## config.mk

```make
export PLATFORM = asap7
export DESIGN_NAME = div_issue_stage
export DESIGN_NICKNAME = d
export VERILOG_FILES = /design/src/rtl/div_issue_stage.sv
export SDC_FILE = /design/constraint.sdc
export NUM_CORES = 1
export LEC_CHECK = 0
export BUFFER_PORTS_ARGS = -buffer_cell BUFx2_ASAP7_75t_R
export CAP_MARGIN = 25
export CELL_PAD_IN_SITES_DETAIL_PLACEMENT = 1
export CELL_PAD_IN_SITES_GLOBAL_PLACEMENT = 1
export CORE_MARGIN = 1.5
export CORE_UTILIZATION = 30
export CORNER = BC
export CTS_CLUSTER_DIAMETER = 50
export DETAILED_ROUTE_END_ITERATION = 12
export PLACE_DENSITY_LB_ADDON = 0.1
export SLEW_MARGIN = 10
export SYNTH_ARGS = -nofsm -noshare
export SYNTH_HDL_FRONTEND = slang
export SYNTH_SLANG_ARGS = --single-unit
```

## constraint.sdc

```tcl
# times in ps, capacitances in fF
create_clock -name clk -period 501 [get_ports clk]
set_input_delay 25.05 -clock clk [delete_from_list [all_inputs] [get_ports clk]]
set_output_delay 25.05 -clock clk [all_outputs]
set_load 3 [all_outputs]
```

## src/rtl/div_issue_stage.sv

```systemverilog
// Issue/return stage in front of a combinational non-restoring array divider.
// Requests are queued in a 2-entry FIFO. The head is screened for divide-by-zero
// and quotient overflow when popped. Clean requests drive registered operands into
// the divider and wait LAT cycles before the quotient and remainder are captured.
// Responses come back in request order over a valid/ready handshake.
module div_issue_stage #(
  parameter int unsigned NX   = 3,  // must match the divider's Nx
  parameter int unsigned LAT  = 1,  // divider settle cycles, 1..15
  parameter int unsigned TAGW = 4
) (
  input  logic              clk,
  input  logic              rst_n,
  // request side
  input  logic              req_valid,
  output logic              req_ready,
  input  logic [2*NX-3:0]   req_dividend,
  input  logic [NX-2:0]     req_divisor,
  input  logic [TAGW-1:0]   req_tag,
  // divider operands and results
  output logic [NX-2:0]     div_D,
  output logic [2*NX-3:0]   div_R0,
  input  logic [NX-1:0]     div_Q,
  input  logic [2*NX-2:0]   div_R,
  // response side
  output logic              rsp_valid,
  input  logic              rsp_ready,
  output logic [NX-1:0]     rsp_quot,
  output logic [2*NX-2:0]   rsp_rem,
  output logic [TAGW-1:0]   rsp_tag,
  output logic [1:0]        rsp_err
);

  localparam int unsigned DW = 2 * NX - 2;  // dividend width
  localparam int unsigned VW = NX - 1;      // divisor width
  localparam int unsigned RW = 2 * NX - 1;  // remainder width

  localparam logic [3:0] LatCnt = 4'(LAT);

  localparam logic [1:0] ErrNone = 2'b00;
  localparam logic [1:0] ErrZero = 2'b01;
  localparam logic [1:0] ErrOvf  = 2'b10;

  typedef enum logic [1:0] {StIdle, StWait, StResp} state_e;

  // ---------------------------------------------------------------------------
  // Request FIFO
  // ---------------------------------------------------------------------------
  logic [DW-1:0]   fifo_dvd_q [2];
  logic [VW-1:0]   fifo_dvs_q [2];
  logic [TAGW-1:0] fifo_tag_q [2];
  logic [1:0]      count_q, count_d;
  logic            wr_ptr_q, rd_ptr_q;
  logic            push, pop;
  state_e          state_q;

  // Ready depends only on the registered count, so a full FIFO never bypasses.
  assign req_ready = (count_q != 2'd2);
  assign push      = req_valid & req_ready;
  assign pop       = (state_q == StIdle) && (count_q != 2'd0);

  // Occupancy next state; simultaneous push and pop leave the count unchanged.
  always_comb begin
    count_d = count_q;
    unique case ({push, pop})
      2'b10:   count_d = count_q + 2'd1;
      2'b01:   count_d = count_q - 2'd1;
      default: count_d = count_q;
    endcase
  end

  // FIFO occupancy and pointers.
  always_ff @(posedge clk or negedge rst_n) begin
    if (!rst_n) begin
      count_q  <= 2'd0;
      wr_ptr_q <= 1'b0;
      rd_ptr_q <= 1'b0;
    end else begin
      count_q <= count_d;
      if (push) wr_ptr_q <= ~wr_ptr_q;
      if (pop)  rd_ptr_q <= ~rd_ptr_q;
    end
  end

  // FIFO storage; contents are qualified by the count, so they need no reset.
  always_ff @(posedge clk) begin
    if (push) begin
      fifo_dvd_q[wr_ptr_q] <= req_dividend;
      fifo_dvs_q[wr_ptr_q] <= req_divisor;
      fifo_tag_q[wr_ptr_q] <= req_tag;
    end
  end

  // ---------------------------------------------------------------------------
  // Head screening
  // ---------------------------------------------------------------------------
  logic [DW-1:0]   head_dvd;
  logic [VW-1:0]   head_dvs;
  logic [TAGW-1:0] head_tag;
  logic            head_zero, head_ovf;
  logic [1:0]      head_err;

  assign head_dvd = fifo_dvd_q[rd_ptr_q];
  assign head_dvs = fifo_dvs_q[rd_ptr_q];
  assign head_tag = fifo_tag_q[rd_ptr_q];

  // The quotient fits NX bits only if the dividend's upper part is below the divisor.
  // Divide-by-zero takes priority over overflow.
  always_comb begin
    head_zero = (head_dvs == '0);
    head_ovf  = ((head_dvd >> NX) >= {{(DW - VW){1'b0}}, head_dvs});
    head_err  = ErrNone;
    if (head_zero)     head_err = ErrZero;
    else if (head_ovf) head_err = ErrOvf;
  end

  // ---------------------------------------------------------------------------
  // Issue / settle / return FSM with registered outputs
  // ---------------------------------------------------------------------------
  logic [3:0]      settle_q;
  logic [VW-1:0]   div_d_q;
  logic [DW-1:0]   div_r0_q;
  logic            rsp_valid_q;
  logic [NX-1:0]   quot_q;
  logic [RW-1:0]   rem_q;
  logic [TAGW-1:0] tag_q;
  logic [1:0]      err_q;

  // Operands change only on a pop edge, which keeps the divider path multicycle-safe.
  always_ff @(posedge clk or negedge rst_n) begin
    if (!rst_n) begin
      state_q     <= StIdle;
      settle_q    <= 4'd0;
      div_d_q     <= '0;
      div_r0_q    <= '0;
      rsp_valid_q <= 1'b0;
      quot_q      <= '0;
      rem_q       <= '0;
      tag_q       <= '0;
      err_q       <= ErrNone;
    end else begin
      unique case (state_q)
        StIdle: begin
          if (pop) begin
            div_d_q  <= head_dvs;
            div_r0_q <= head_dvd;
            tag_q    <= head_tag;
            if (head_err != ErrNone) begin
              // Rejected requests skip the divider and answer on the next cycle.
              quot_q      <= '1;
              rem_q       <= {{(RW - DW){1'b0}}, head_dvd};
              err_q       <= head_err;
              rsp_valid_q <= 1'b1;
              state_q     <= StResp;
            end else begin
              settle_q <= LatCnt;
              state_q  <= StWait;
            end
          end
        end
        StWait: begin
          if (settle_q == 4'd1) begin
            quot_q      <= div_Q;
            rem_q       <= div_R;
            err_q       <= ErrNone;
            rsp_valid_q <= 1'b1;
            state_q     <= StResp;
          end else begin
            settle_q <= settle_q - 4'd1;
          end
        end
        StResp: begin
          if (rsp_ready) begin
            rsp_valid_q <= 1'b0;
            state_q     <= StIdle;
          end
        end
        default: state_q <= StIdle;
      endcase
    end
  end

  assign div_D     = div_d_q;
  assign div_R0    = div_r0_q;
  assign rsp_valid = rsp_valid_q;
  assign rsp_quot  = quot_q;
  assign rsp_rem   = rem_q;
  assign rsp_tag   = tag_q;
  assign rsp_err   = err_q;

endmodule

```

==> run metrics, run 1 <==
outcome=complete, no violations; H-Tree Level Count=2; vias=2387; Final Critical Period=259 ps; ANT nets after route=0; Reg power frac=37.1%; switching share of power=38.5%; drt drc=0; vias in the first global route=2251; Global Route Usage Sum=4.66%; crit path launch type=flip-flop; Leak=21.9 nW; Synth Warn #=1; Multi-input gate area=14.9 um^2; Power per Cell Area=20800 mW/mm^2; Min-Delay Endpoint=count_q[1]$_DFFE_PN0P_; cell with the largest stage delay on the worst path=DFFASRHQNx1; Synth top area share=33.3%; reg2reg path depth=5; Synth area leaders=DFFASRHQNx1 (33%), DFFHQNx1 (17%), OA21x2 (8.1%); Cell Area, Placed=41.1 um^2; Port Buffers=43; Cell Chain, Critical Path=INVx1 -> OA211x2 -> OA21x2 -> NOR2x2 -> OA21x2; Synth Register Bits=51; Routed Wire Length=721 um; RSZ-0062 raised after global routing=no; slew margin rel.=65.1%; Max Root-Sink Buffers=2; Reg2Reg Setup Slack=242 ps; Comb pwr share=50.8%; Max-cap violations=0; Crit path depth=5; # IOs=44; Final Skew=3.02 ps; Final Instance Count excl. Fillers=416; routability cong.=0.498; Setup TNS=0 ps; Placed Cells=395; Root Driver=BUFx4; max incr delay on CP=74 ps; WS Path Type=reg2reg; total gr overflow=0; Buf/Inv on CP=1; area grow syn2layout=22.9%; layout cell share with drive strength beyond 1=36.1%; design area=43.4 um^2; Cells after Synth=254; first-pass GRT wire length=1.17 mm; Final Hold Fails=0; endpoint class of the critical path=flip-flop; delay-heaviest family, CP=compound AO/OA/AOI/OAI gates; nets=359; Reg-to-Reg End=rsp_rem[0]$_DFFE_PN0P_; Fillers=707; clock group share of total power=12.2%; Pint=0.555 mW; core footprint=114 um^2; FF-to-FF Start=rd_ptr_q$_DFFE_PN0P_; fin crit share=51.7%; Synth area leader=DFFASRHQNx1; cell mode on critical path=OA21x2; Die W=13.9 um; CTS clk-pin slew, worst paths=23 ps; post-CTS setup buffer count=0; Row Count=39; CP max FO=13; Seq. cell area=17.6 um^2; Worst EP arrival=291 ps; post-DR wirelength/cell=1.73 um; initial DRC count=42; TritonCTS clock tree=done; top-count cell post-synth=INVx1; drt via density=5.74; VDD IR max=5.26 mV; synth cell count leaders=INVx1 (43), DFFASRHQNx1 (31), AO21x1 (28), NAND2x1 (28), OA21x2 (28); WP data required=533 ps; depth of the worst hold-timing path=3; Main synth FF type=DFFASRHQNx1; Syn Area/Cell=0.139 um^2; TritonCTS Buffers=5; TritonRoute pass-1 iters=3; die height=13.9 um; clock latency on the worst-skew pair=45 ps; Initial Utilization=31.1%; Hold Path Class=in2reg; hold_sp=req_valid; sequential share of the synthesized area=49.8%; largest net degree at the start of global routing=32; Post-Syn Area=35.3 um^2; Max Slew Vio Count=0; FMAX=3860 MHz; switching pwr=0.347 mW; die area=192 um^2; hpwl dp=557 um; clock sink count=51; Antenna Cells=0; Distinct cells, synth=29; final setup violation count=0; Worst-Margin Slew=112 ps; asr flop ratio synth=60.8%
logic make-up (layout without fill, tap and decap cells):
group,after synthesis,count (layout),synth area share [%]
AO/OA/AOI/OAI,78,78,22.5
XOR/XNOR,3,3,1.36
buffers and inverters,53,107,7.97
flip-flops,51,51,49.8
other,1,31,0.124
AND/OR/NAND/NOR,68,68,18.2
worst min-delay path, stage by stage:
cell and delay, ps:
BUFx2 13, NAND2x1 6, AO32x1 19
timing repair:
item,in CTS,in global routing
endpoints found under the hold margin,49,1
hold buffers,12,1
gates resized for setup,0,0
layer usage:
metal | track usage, % | routed length (um) | part of all wire, % | vias up
M1 | - | - | - | 966
M2 | 11.8 | 351 | 49 | 1316
M3 | 8.15 | 305 | 42 | 74
M4 | 1.59 | 36 | 5.0 | 31
M5 | 1.44 | 28 | 3.9 | 0
M6 | 0 | 0 | 0 | 0
M7 | 0 | 0 | 0 | -
cell type report:
cell class,count,area share (%)
tie,31,3.12
sequential,51,40.5
timing repair buffer,56,9.40
inverter,43,4.33
clock inverter,2,0.940
tap,78,5.24
clock buffer,6,2.18
multi-input combinational,149,34.3
power groups by stage:
stage          Combinational (mW)  Sequential (mW)  Clock, mW
2_1_floorplan               0.412            0.323          0
3_3_place_gp                0.459            0.341          0
3_5_place_dp                0.462            0.341          0
4_1_cts                     0.465            0.335      0.112
5_1_grt                     0.486            0.340      0.116
6_report                    0.458            0.334      0.110
worst max path at each step:
| stage | end | from | slack (ps) |
|---|---|---|---|
| 2_1_floorplan | rsp_err[1]$_DFFE_PN0P_ | count_q[0]$_DFFE_PN0P_ | 329 |
| 6_report | rsp_rem[0]$_DFFE_PN0P_ | rd_ptr_q$_DFFE_PN0P_ | 242 |
| 3_3_place_gp | rsp_rem[3]$_DFFE_PN0P_ | rd_ptr_q$_DFFE_PN0P_ | 250 |
| 4_1_cts | rsp_rem[2]$_DFFE_PN0P_ | rd_ptr_q$_DFFE_PN0P_ | 242 |
| 5_1_grt | rsp_rem[0]$_DFFE_PN0P_ | rd_ptr_q$_DFFE_PN0P_ | 232 |
| 3_5_place_dp | rsp_rem[0]$_DFFE_PN0P_ | rd_ptr_q$_DFFE_PN0P_ | 246 |
cell usage in the layout, fill, tap and decap left out, types with 2 or more instances in the layout:
| cell | netlist | routed |
|---|---|---|
| AND2x2 | 7 | 7 |
| AND2x4 | 3 | 3 |
| AND3x1 | 8 | 8 |
| AND4x1 | 6 | 6 |
| AO21x1 | 28 | 28 |
| AO21x2 | 2 | 2 |
| AOI21x1 | 5 | 5 |
| BUFx2 | 4 | 56 |
| BUFx4 | 0 | 5 |
| DFFASRHQNx1 | 31 | 31 |
| DFFHQNx1 | 20 | 20 |
| INVx1 | 43 | 43 |
| NAND2x1 | 28 | 28 |
| NAND2x2 | 2 | 2 |
| NOR2x1 | 2 | 2 |
| OA211x2 | 9 | 9 |
| OA21x2 | 28 | 28 |
| OAI21x1 | 3 | 3 |
| OR2x2 | 2 | 2 |
| OR3x1 | 7 | 7 |
| TIEHIx1 | 1 | 31 |
| XNOR2x2 | 3 | 3 |
flip-flops by register name (all words and copies together) (netlist names), 2 cells and up:
name	count
count_q	2
div_D	2
div_R0	4
fifo_dvd_q	8
fifo_dvs_q	4
fifo_tag_q	8
rsp_err	2
rsp_quot	3
rsp_rem	5
rsp_tag	4
settle_q	4
state_q	2
through the flow:
step | power (mW) | util (%) | hold slack [ps] | setup WS (ps)
after floorplan | 0.736 | - | 8.15 | 329
after global placement | 0.800 | 36.2 | 39.7 | 250
after detailed placement | 0.803 | 36.2 | 39.9 | 246
after global routing | 0.943 | 38.2 | 2.99 | 232
after CTS | 0.912 | 38.1 | 0.517 | 242
final | 0.902 | 38.2 | 3.92 | 242
No activity file was read; power rests on OpenSTA's default activity.
==> run 2: changes to the inputs <==
ABC_AREA = 1   (was not set)
clock period = 230 ps   (was 501 ps; I/O delays follow)
==> run 2 against run 1 <==
  * Utilization hardly changed
  * Sequential power is 120% higher
  * Critical path type unchanged
  * Die area is 12% higher
  * Via count is 7.8% higher
  * Highest routed layer unchanged
  * Sequential share of layout area is 5.6 points lower
  * Critical endpoint is now rsp_rem[1]$_DFFE_PN0P_
  * Non-clock buffer count is 28 higher
  * Clock skew is 0.56 ps higher
  * Global-route usage is 0.055 points lower
  * Worst hold slack worse by 2.6 ps
  * Largest cell class is now multi-input combinational cells
  * Largest power group unchanged
  * Clock power is 65% higher
==> run metrics, run 2 <==
clock sink count=51; reg2reg path depth=7; Row Count=42; Cell Chain, Critical Path=NAND2x2 -> INVx3 -> AND2x4 -> NOR3x2 -> BUFx6f -> NAND3x2 -> NAND2x2; Setup TNS=0 ps; cell with the largest stage delay on the worst path=DFFASRHQNx1; TritonRoute pass-1 iters=2; cell mode on critical path=NAND2x2; max incr delay on CP=62 ps; final setup violation count=0; Reg-to-Reg End=rsp_rem[1]$_DFFE_PN0P_; Syn Area/Cell=0.145 um^2; XOR/XNOR Fraction of Synth Area=2.35%; Synth Register Bits=51; VDD IR max=8.47 mV; drt via density=5.39; Routed Wire Length=769 um; total gr overflow=0; depth of the worst hold-timing path=4; Synth area leaders=DFFASRHQNx1 (29%), DFFHQNx1 (14%), AO21x1 (7.7%); Die W=14.7 um; crit path launch type=flip-flop; vias=2572; WL M3=354 um; most frequent cells in the layout=BUFx2 (77), AO21x1 (36), NOR2x1 (36); WP data required=262 ps; Port Buffers=43; H-Tree Level Count=2; Synth Warn #=1; post-DR wirelength/cell=1.61 um; first-pass GRT wire length=1.26 mm; M4 wire length=32 um; Final Skew=3.59 ps; synth cell count leaders=AO21x1 (36), NOR2x1 (36), INVx1 (35); Worst EP arrival=248 ps; Final Instance Count excl. Fillers=477; Global Route Usage Sum=4.60%; initial DRC count=42; Leak=26.1 nW; hpwl dp=576 um; delay-heaviest family, CP=simple AND/OR/NAND/NOR gates; Final Critical Period=216 ps; die height=14.7 um; Max Slew Vio Count=0; wl on M2=351 um; fin crit share=94.1%; Reg2Reg Setup Slack=14 ps; layout cell share with drive strength beyond 1=37.7%; Max-cap violations=0; vias in the first global route=2578; drt drc=0; Root Driver=BUFx4; TritonCTS Buffers=5; RSZ-0062 raised after global routing=no; area grow syn2layout=23.1%; TritonCTS clock tree=done; WS Path Type=reg2reg; Distinct cells, synth=30; commonest non-fill, non-tap cell in the layout=BUFx2; # IOs=44; Hold Path Class=in2reg; largest net degree at the start of global routing=27; Main synth FF type=DFFASRHQNx1; Placed Cells=435; post-synthesis compound-gate area fraction=16.6%; Synth top area share=28.7%; FMAX=4620 MHz; Max Root-Sink Buffers=2; slew margin rel.=70.1%; Worst-Margin Slew=95.6 ps; Final Hold Fails=0; hold_sp=req_tag[3]; sequential share of the synthesized area=42.9%; Power per Cell Area=47700 mW/mm^2; Buf/Inv on CP=2; routability cong.=0.521; largest family of logic cells by synthesized area=simple AND/OR/NAND/NOR gates; Cells after Synth=283; Antenna Cells=0; outcome=complete, no violations; endpoint class of the critical path=flip-flop; Post-Syn Area=41.0 um^2; FF-to-FF Start=state_q[1]$_DFFE_PN0P_; Initial Utilization=31.0%; ANT nets after route=0; Synth area leader=DFFASRHQNx1; Fillers=811; post-synthesis simple-gate area fraction=29.8%; CTS clk-pin slew, worst paths=25 ps; Adder-Cell Fraction of Synth Area=0%; CP max FO=10; asr flop ratio synth=60.8%; Min-Delay Endpoint=fifo_tag_q[1][3]$_DFFE_PP_; clock latency on the worst-skew pair=45 ps; core footprint=132 um^2; nets=414; die area=216 um^2
## run 2: changes by cell type in the layout (fill, tap and decap cells not counted), moves of 8 or more
cell,previous run,this run
BUFx2,56,77
AO21x1,28,36
OA21x2,28,1
INVx1,43,35
OAI21x1,3,17
NAND3x2,0,8
NAND2x2,2,13
NOR2x1,2,36
## run 2: area by class of cell
| class | count | area [um^2] | area share [%] |
|---|---|---|---|
| sequential | 51 | 17.6 | 34.9 |
| clock buffer | 5 | 0.510 | 1.01 |
| clock inverter | 3 | 0.262 | 0.520 |
| timing repair buffer | 84 | 6.34 | 12.6 |
| tap | 84 | 2.45 | 4.86 |
| multi-input combinational | 177 | 20.0 | 39.6 |
| tie | 31 | 1.36 | 2.69 |
| inverter | 42 | 1.98 | 3.93 |
## run 2: report_power, final
group	switching, mW	leakage, nW	internal (mW)
logic	0.887	18.9	0.611
registers	0.124	6.66	0.604
clock network	0.120	0.576	0.0613
total	1.13	26.1	1.28
## run 2: worst max-delay path by stage
stage,from,to,slack (ps),cells after the start
CTS,state_q[1]$_DFFE_PN0P_,rsp_rem[0]$_DFFE_PN0P_,17,7
global placement,state_q[1]$_DFFE_PN0P_,rsp_rem[2]$_DFFE_PN0P_,23,7
global route,state_q[1]$_DFFE_PN0P_,rsp_rem[1]$_DFFE_PN0P_,6,7
finish,state_q[1]$_DFFE_PN0P_,rsp_rem[1]$_DFFE_PN0P_,14,7
detailed placement,state_q[1]$_DFFE_PN0P_,rsp_rem[0]$_DFFE_PN0P_,22,7
floorplan,state_q[1]$_DFFE_PN0P_,state_q[1]$_DFFE_PN0P_,41,6
## run 2: timing repair
action	4_1_cts	5_1_grt
setup buffers	0	0
gates resized for setup	0	0
endpoints found under the hold margin	61	0
hold buffers	34	0
## run 2: kinds of logic (layout without fill, tap and decap cells)
| family | count (synthesis) | after routing |
|---|---|---|
| AOI/OAI and AO/OA | 67 | 67 |
| buffers and inverters | 54 | 134 |
| xor gates and xnor gates | 6 | 6 |
| DFF | 51 | 51 |
| and+or+nand+nor | 104 | 104 |
| other | 1 | 31 |
## run 2: worst reg2reg max path, stage delays in order, from the launching register on
cell and delay, ps:
DFFASRHQNx1 62, NAND2x2 34, INVx3 17, AND2x4 20, NOR3x2 16, BUFx6f 25
NAND3x2 21, NAND2x2 8
## run 2: stage by stage
stage               power, mW  cell area, um^2  utilization (%)  hold WS (ps)  setup WS (ps)
global placement         2.24             47.2             35.7          28.3           22.8
global route             2.51             50.4             38.1        0.0186           5.97
floorplan                2.08             42.3                -         -5.40           40.9
CTS                      2.44             50.4             38.1          1.19           17.2
detailed placement       2.25             47.2             35.7          28.3           21.6
finish                   2.41             50.4             38.1          1.28           13.6
## run 2: routing by layer
layer | part of all wire, % | GRT usage (%) | up-vias
M7 | 0 | 0 | -
M1 | - | - | 1062
M5 | 3.9 | 1.63 | 0
M6 | 0 | 0 | 0
M4 | 4.2 | 1.48 | 27
M2 | 46 | 10.4 | 1410
M3 | 46 | 8.92 | 73
==> run 3: changes to the inputs <==
BUFFER_PORTS_ARGS = not set   (was -buffer_cell BUFx2_ASAP7_75t_R)
DONT_BUFFER_PORTS = 1   (was not set)
==> run 3 against run 2 <==
  * Global-route usage up 0.24 points
  * First-iteration DRC count down 26%
  * Critical path type unchanged
  * Fmax up 4.1%
  * Clock skew down 0.57 ps
  * Critical endpoint is now rsp_rem[0]$_DFFE_PN0P_
  * Cell area down 2.0%
  * Utilization down 0.76 points
  * Sequential share of layout area up 0.71 points
  * Highest routed layer unchanged
==> run metrics, run 3 (same netlist as run 2, synthesis figures left out) <==
TritonRoute pass-1 iters=2; clock sink count=51; CP max FO=6; layout cell share with drive strength beyond 1=35.5%; slew margin rel.=66.2%; Final Skew=3.01 ps; most frequent cells in the layout=BUFx2 (64), AO21x1 (36), NOR2x1 (36); first-pass GRT wire length=1.30 mm; nets=401; Buf/Inv on CP=2; WP data required=264 ps; Reg power frac=30.5%; fin util=37.4%; Die W=14.7 um; Hold Path Class=in2reg; WS Path Type=reg2reg; Max Slew Vio Count=0; switching share of power=47.0%; Row Count=42; Reg2Reg Setup Slack=22 ps; WL M3=381 um; Power per Cell Area=48300 mW/mm^2; Comb pwr share=61.9%; ANT nets after route=0; Seq. cell area=17.6 um^2; die area=216 um^2; Initial Utilization=31.0%; Cell Chain, Critical Path=NAND2x2 -> INVx3 -> AND2x4 -> NOR3x2 -> BUFx3 -> NAND3x2 -> NAND2x2; initial DRC count=31; Port Buffers=0; vias in the first global route=2601; # hold bufs at CTS=63; max incr delay on CP=62 ps; Worst EP arrival=242 ps; wl on M2=334 um; H-Tree Level Count=2; Root Driver=BUFx4; hpwl dp=573 um; fin crit share=90.4%; delay-heaviest family, CP=simple AND/OR/NAND/NOR gates; FMAX=4810 MHz; Global Route Usage Sum=4.85%; Routed Wire Length=797 um; Top Layer Used=M5; crit path launch type=flip-flop; vias=2559; endpoint class of the critical path=flip-flop; Pint=1.26 mW; routability cong.=0.513; TritonCTS Buffers=5; commonest non-fill, non-tap cell in the layout=BUFx2; cell with the largest stage delay on the worst path=DFFASRHQNx1; RSZ-0062 raised after global routing=no; clock latency on the worst-skew pair=45 ps; drt via density=5.52; TritonCTS clock tree=done; post-DR wirelength/cell=1.72 um; Fillers=799; Worst-Margin Slew=108 ps; outcome=complete, no violations; # IOs=44; VDD IR max=7.94 mV; Leak=25.6 nW; drt drc=0; cell mode on critical path=NAND2x2; CTS clk-pin slew, worst paths=23 ps; total gr overflow=0; Multi-input gate area=20.0 um^2; core footprint=132 um^2; area grow syn2layout=20.7%; clock group share of total power=7.6%; post-CTS setup buffer count=0; Max Root-Sink Buffers=2; final setup violation count=0; largest net degree at the start of global routing=32; die height=14.7 um; Final Hold Fails=0; Final Critical Period=208 ps; Antenna Cells=0; Max-cap violations=0; switching pwr=1.12 mW; Setup TNS=0 ps; M4 wire length=50 um; Resized Gates After CTS=0
run 3: layout make-up:
cell class	count	area share, %
tap	84	4.95
timing repair buffer	71	10.8
multi-input combinational	177	40.4
clock inverter	2	0.354
clock buffer	6	1.18
tie	31	2.74
sequential	51	35.6
inverter	42	4.01
run 3: stage by stage:
step / worst slack, ps / std cells / hold slack (ps) / power (mW) / cell area [um^2]
after global placement: 24.4 / 393 / -1.12 / 2.16 / 44.1
after global routing: 13.8 / 464 / 0.499 / 2.50 / 49.4
after detailed placement: 24.6 / 393 / -1.95 / 2.16 / 44.1
after floorplan: 40.9 / 313 / -5.40 / 2.08 / 42.3
final: 22.1 / 464 / 1.94 / 2.39 / 49.4
after CTS: 21.9 / 464 / 0.0482 / 2.42 / 49.4
run 3: routing by layer:
| layer | vias up | GRT usage, % |
|---|---|---|
| M1 | 1036 | - |
| M2 | 1413 | 10.3 |
| M3 | 80 | 9.61 |
| M4 | 30 | 2.04 |
| M5 | 0 | 1.63 |
| M6 | 0 | 0 |
| M7 | - | 0 |
run 3: worst paths after layout:
path                                          from                    endpoint  cells after the start
min                                req_dividend[2]  fifo_dvd_q[1][2]$_DFFE_PP_                      4
min reg2reg                settle_q[3]$_DFFE_PN0P_     settle_q[3]$_DFFE_PN0P_                      1
max in group asynchronous                    rst_n     rsp_quot[1]$_DFFE_PN0P_                      3
max reg2reg                 state_q[1]$_DFFE_PN0P_      rsp_rem[0]$_DFFE_PN0P_                      7
min in group asynchronous                    rst_n      rsp_tag[1]$_DFFE_PN0P_                      3
max                         state_q[1]$_DFFE_PN0P_      rsp_rem[0]$_DFFE_PN0P_                      7
run 3: power by group through the flow:
| stage | logic (mW) | clock network [mW] | registers (mW) |
|---|---|---|---|
| global route | 1.56 | 0.197 | 0.741 |
| detailed placement | 1.42 | 0 | 0.742 |
| global placement | 1.41 | 0 | 0.743 |
| CTS | 1.50 | 0.188 | 0.730 |
| floorplan | 1.36 | 0 | 0.723 |
| finish | 1.48 | 0.181 | 0.728 |
run 3: worst register-to-register path, stage by stage (launching register included):
cell,delay (ps)
DFFASRHQNx1,62
NAND2x2,34
INVx3,15
AND2x4,20
NOR3x2,13
BUFx3,31
NAND3x2,14
NAND2x2,8
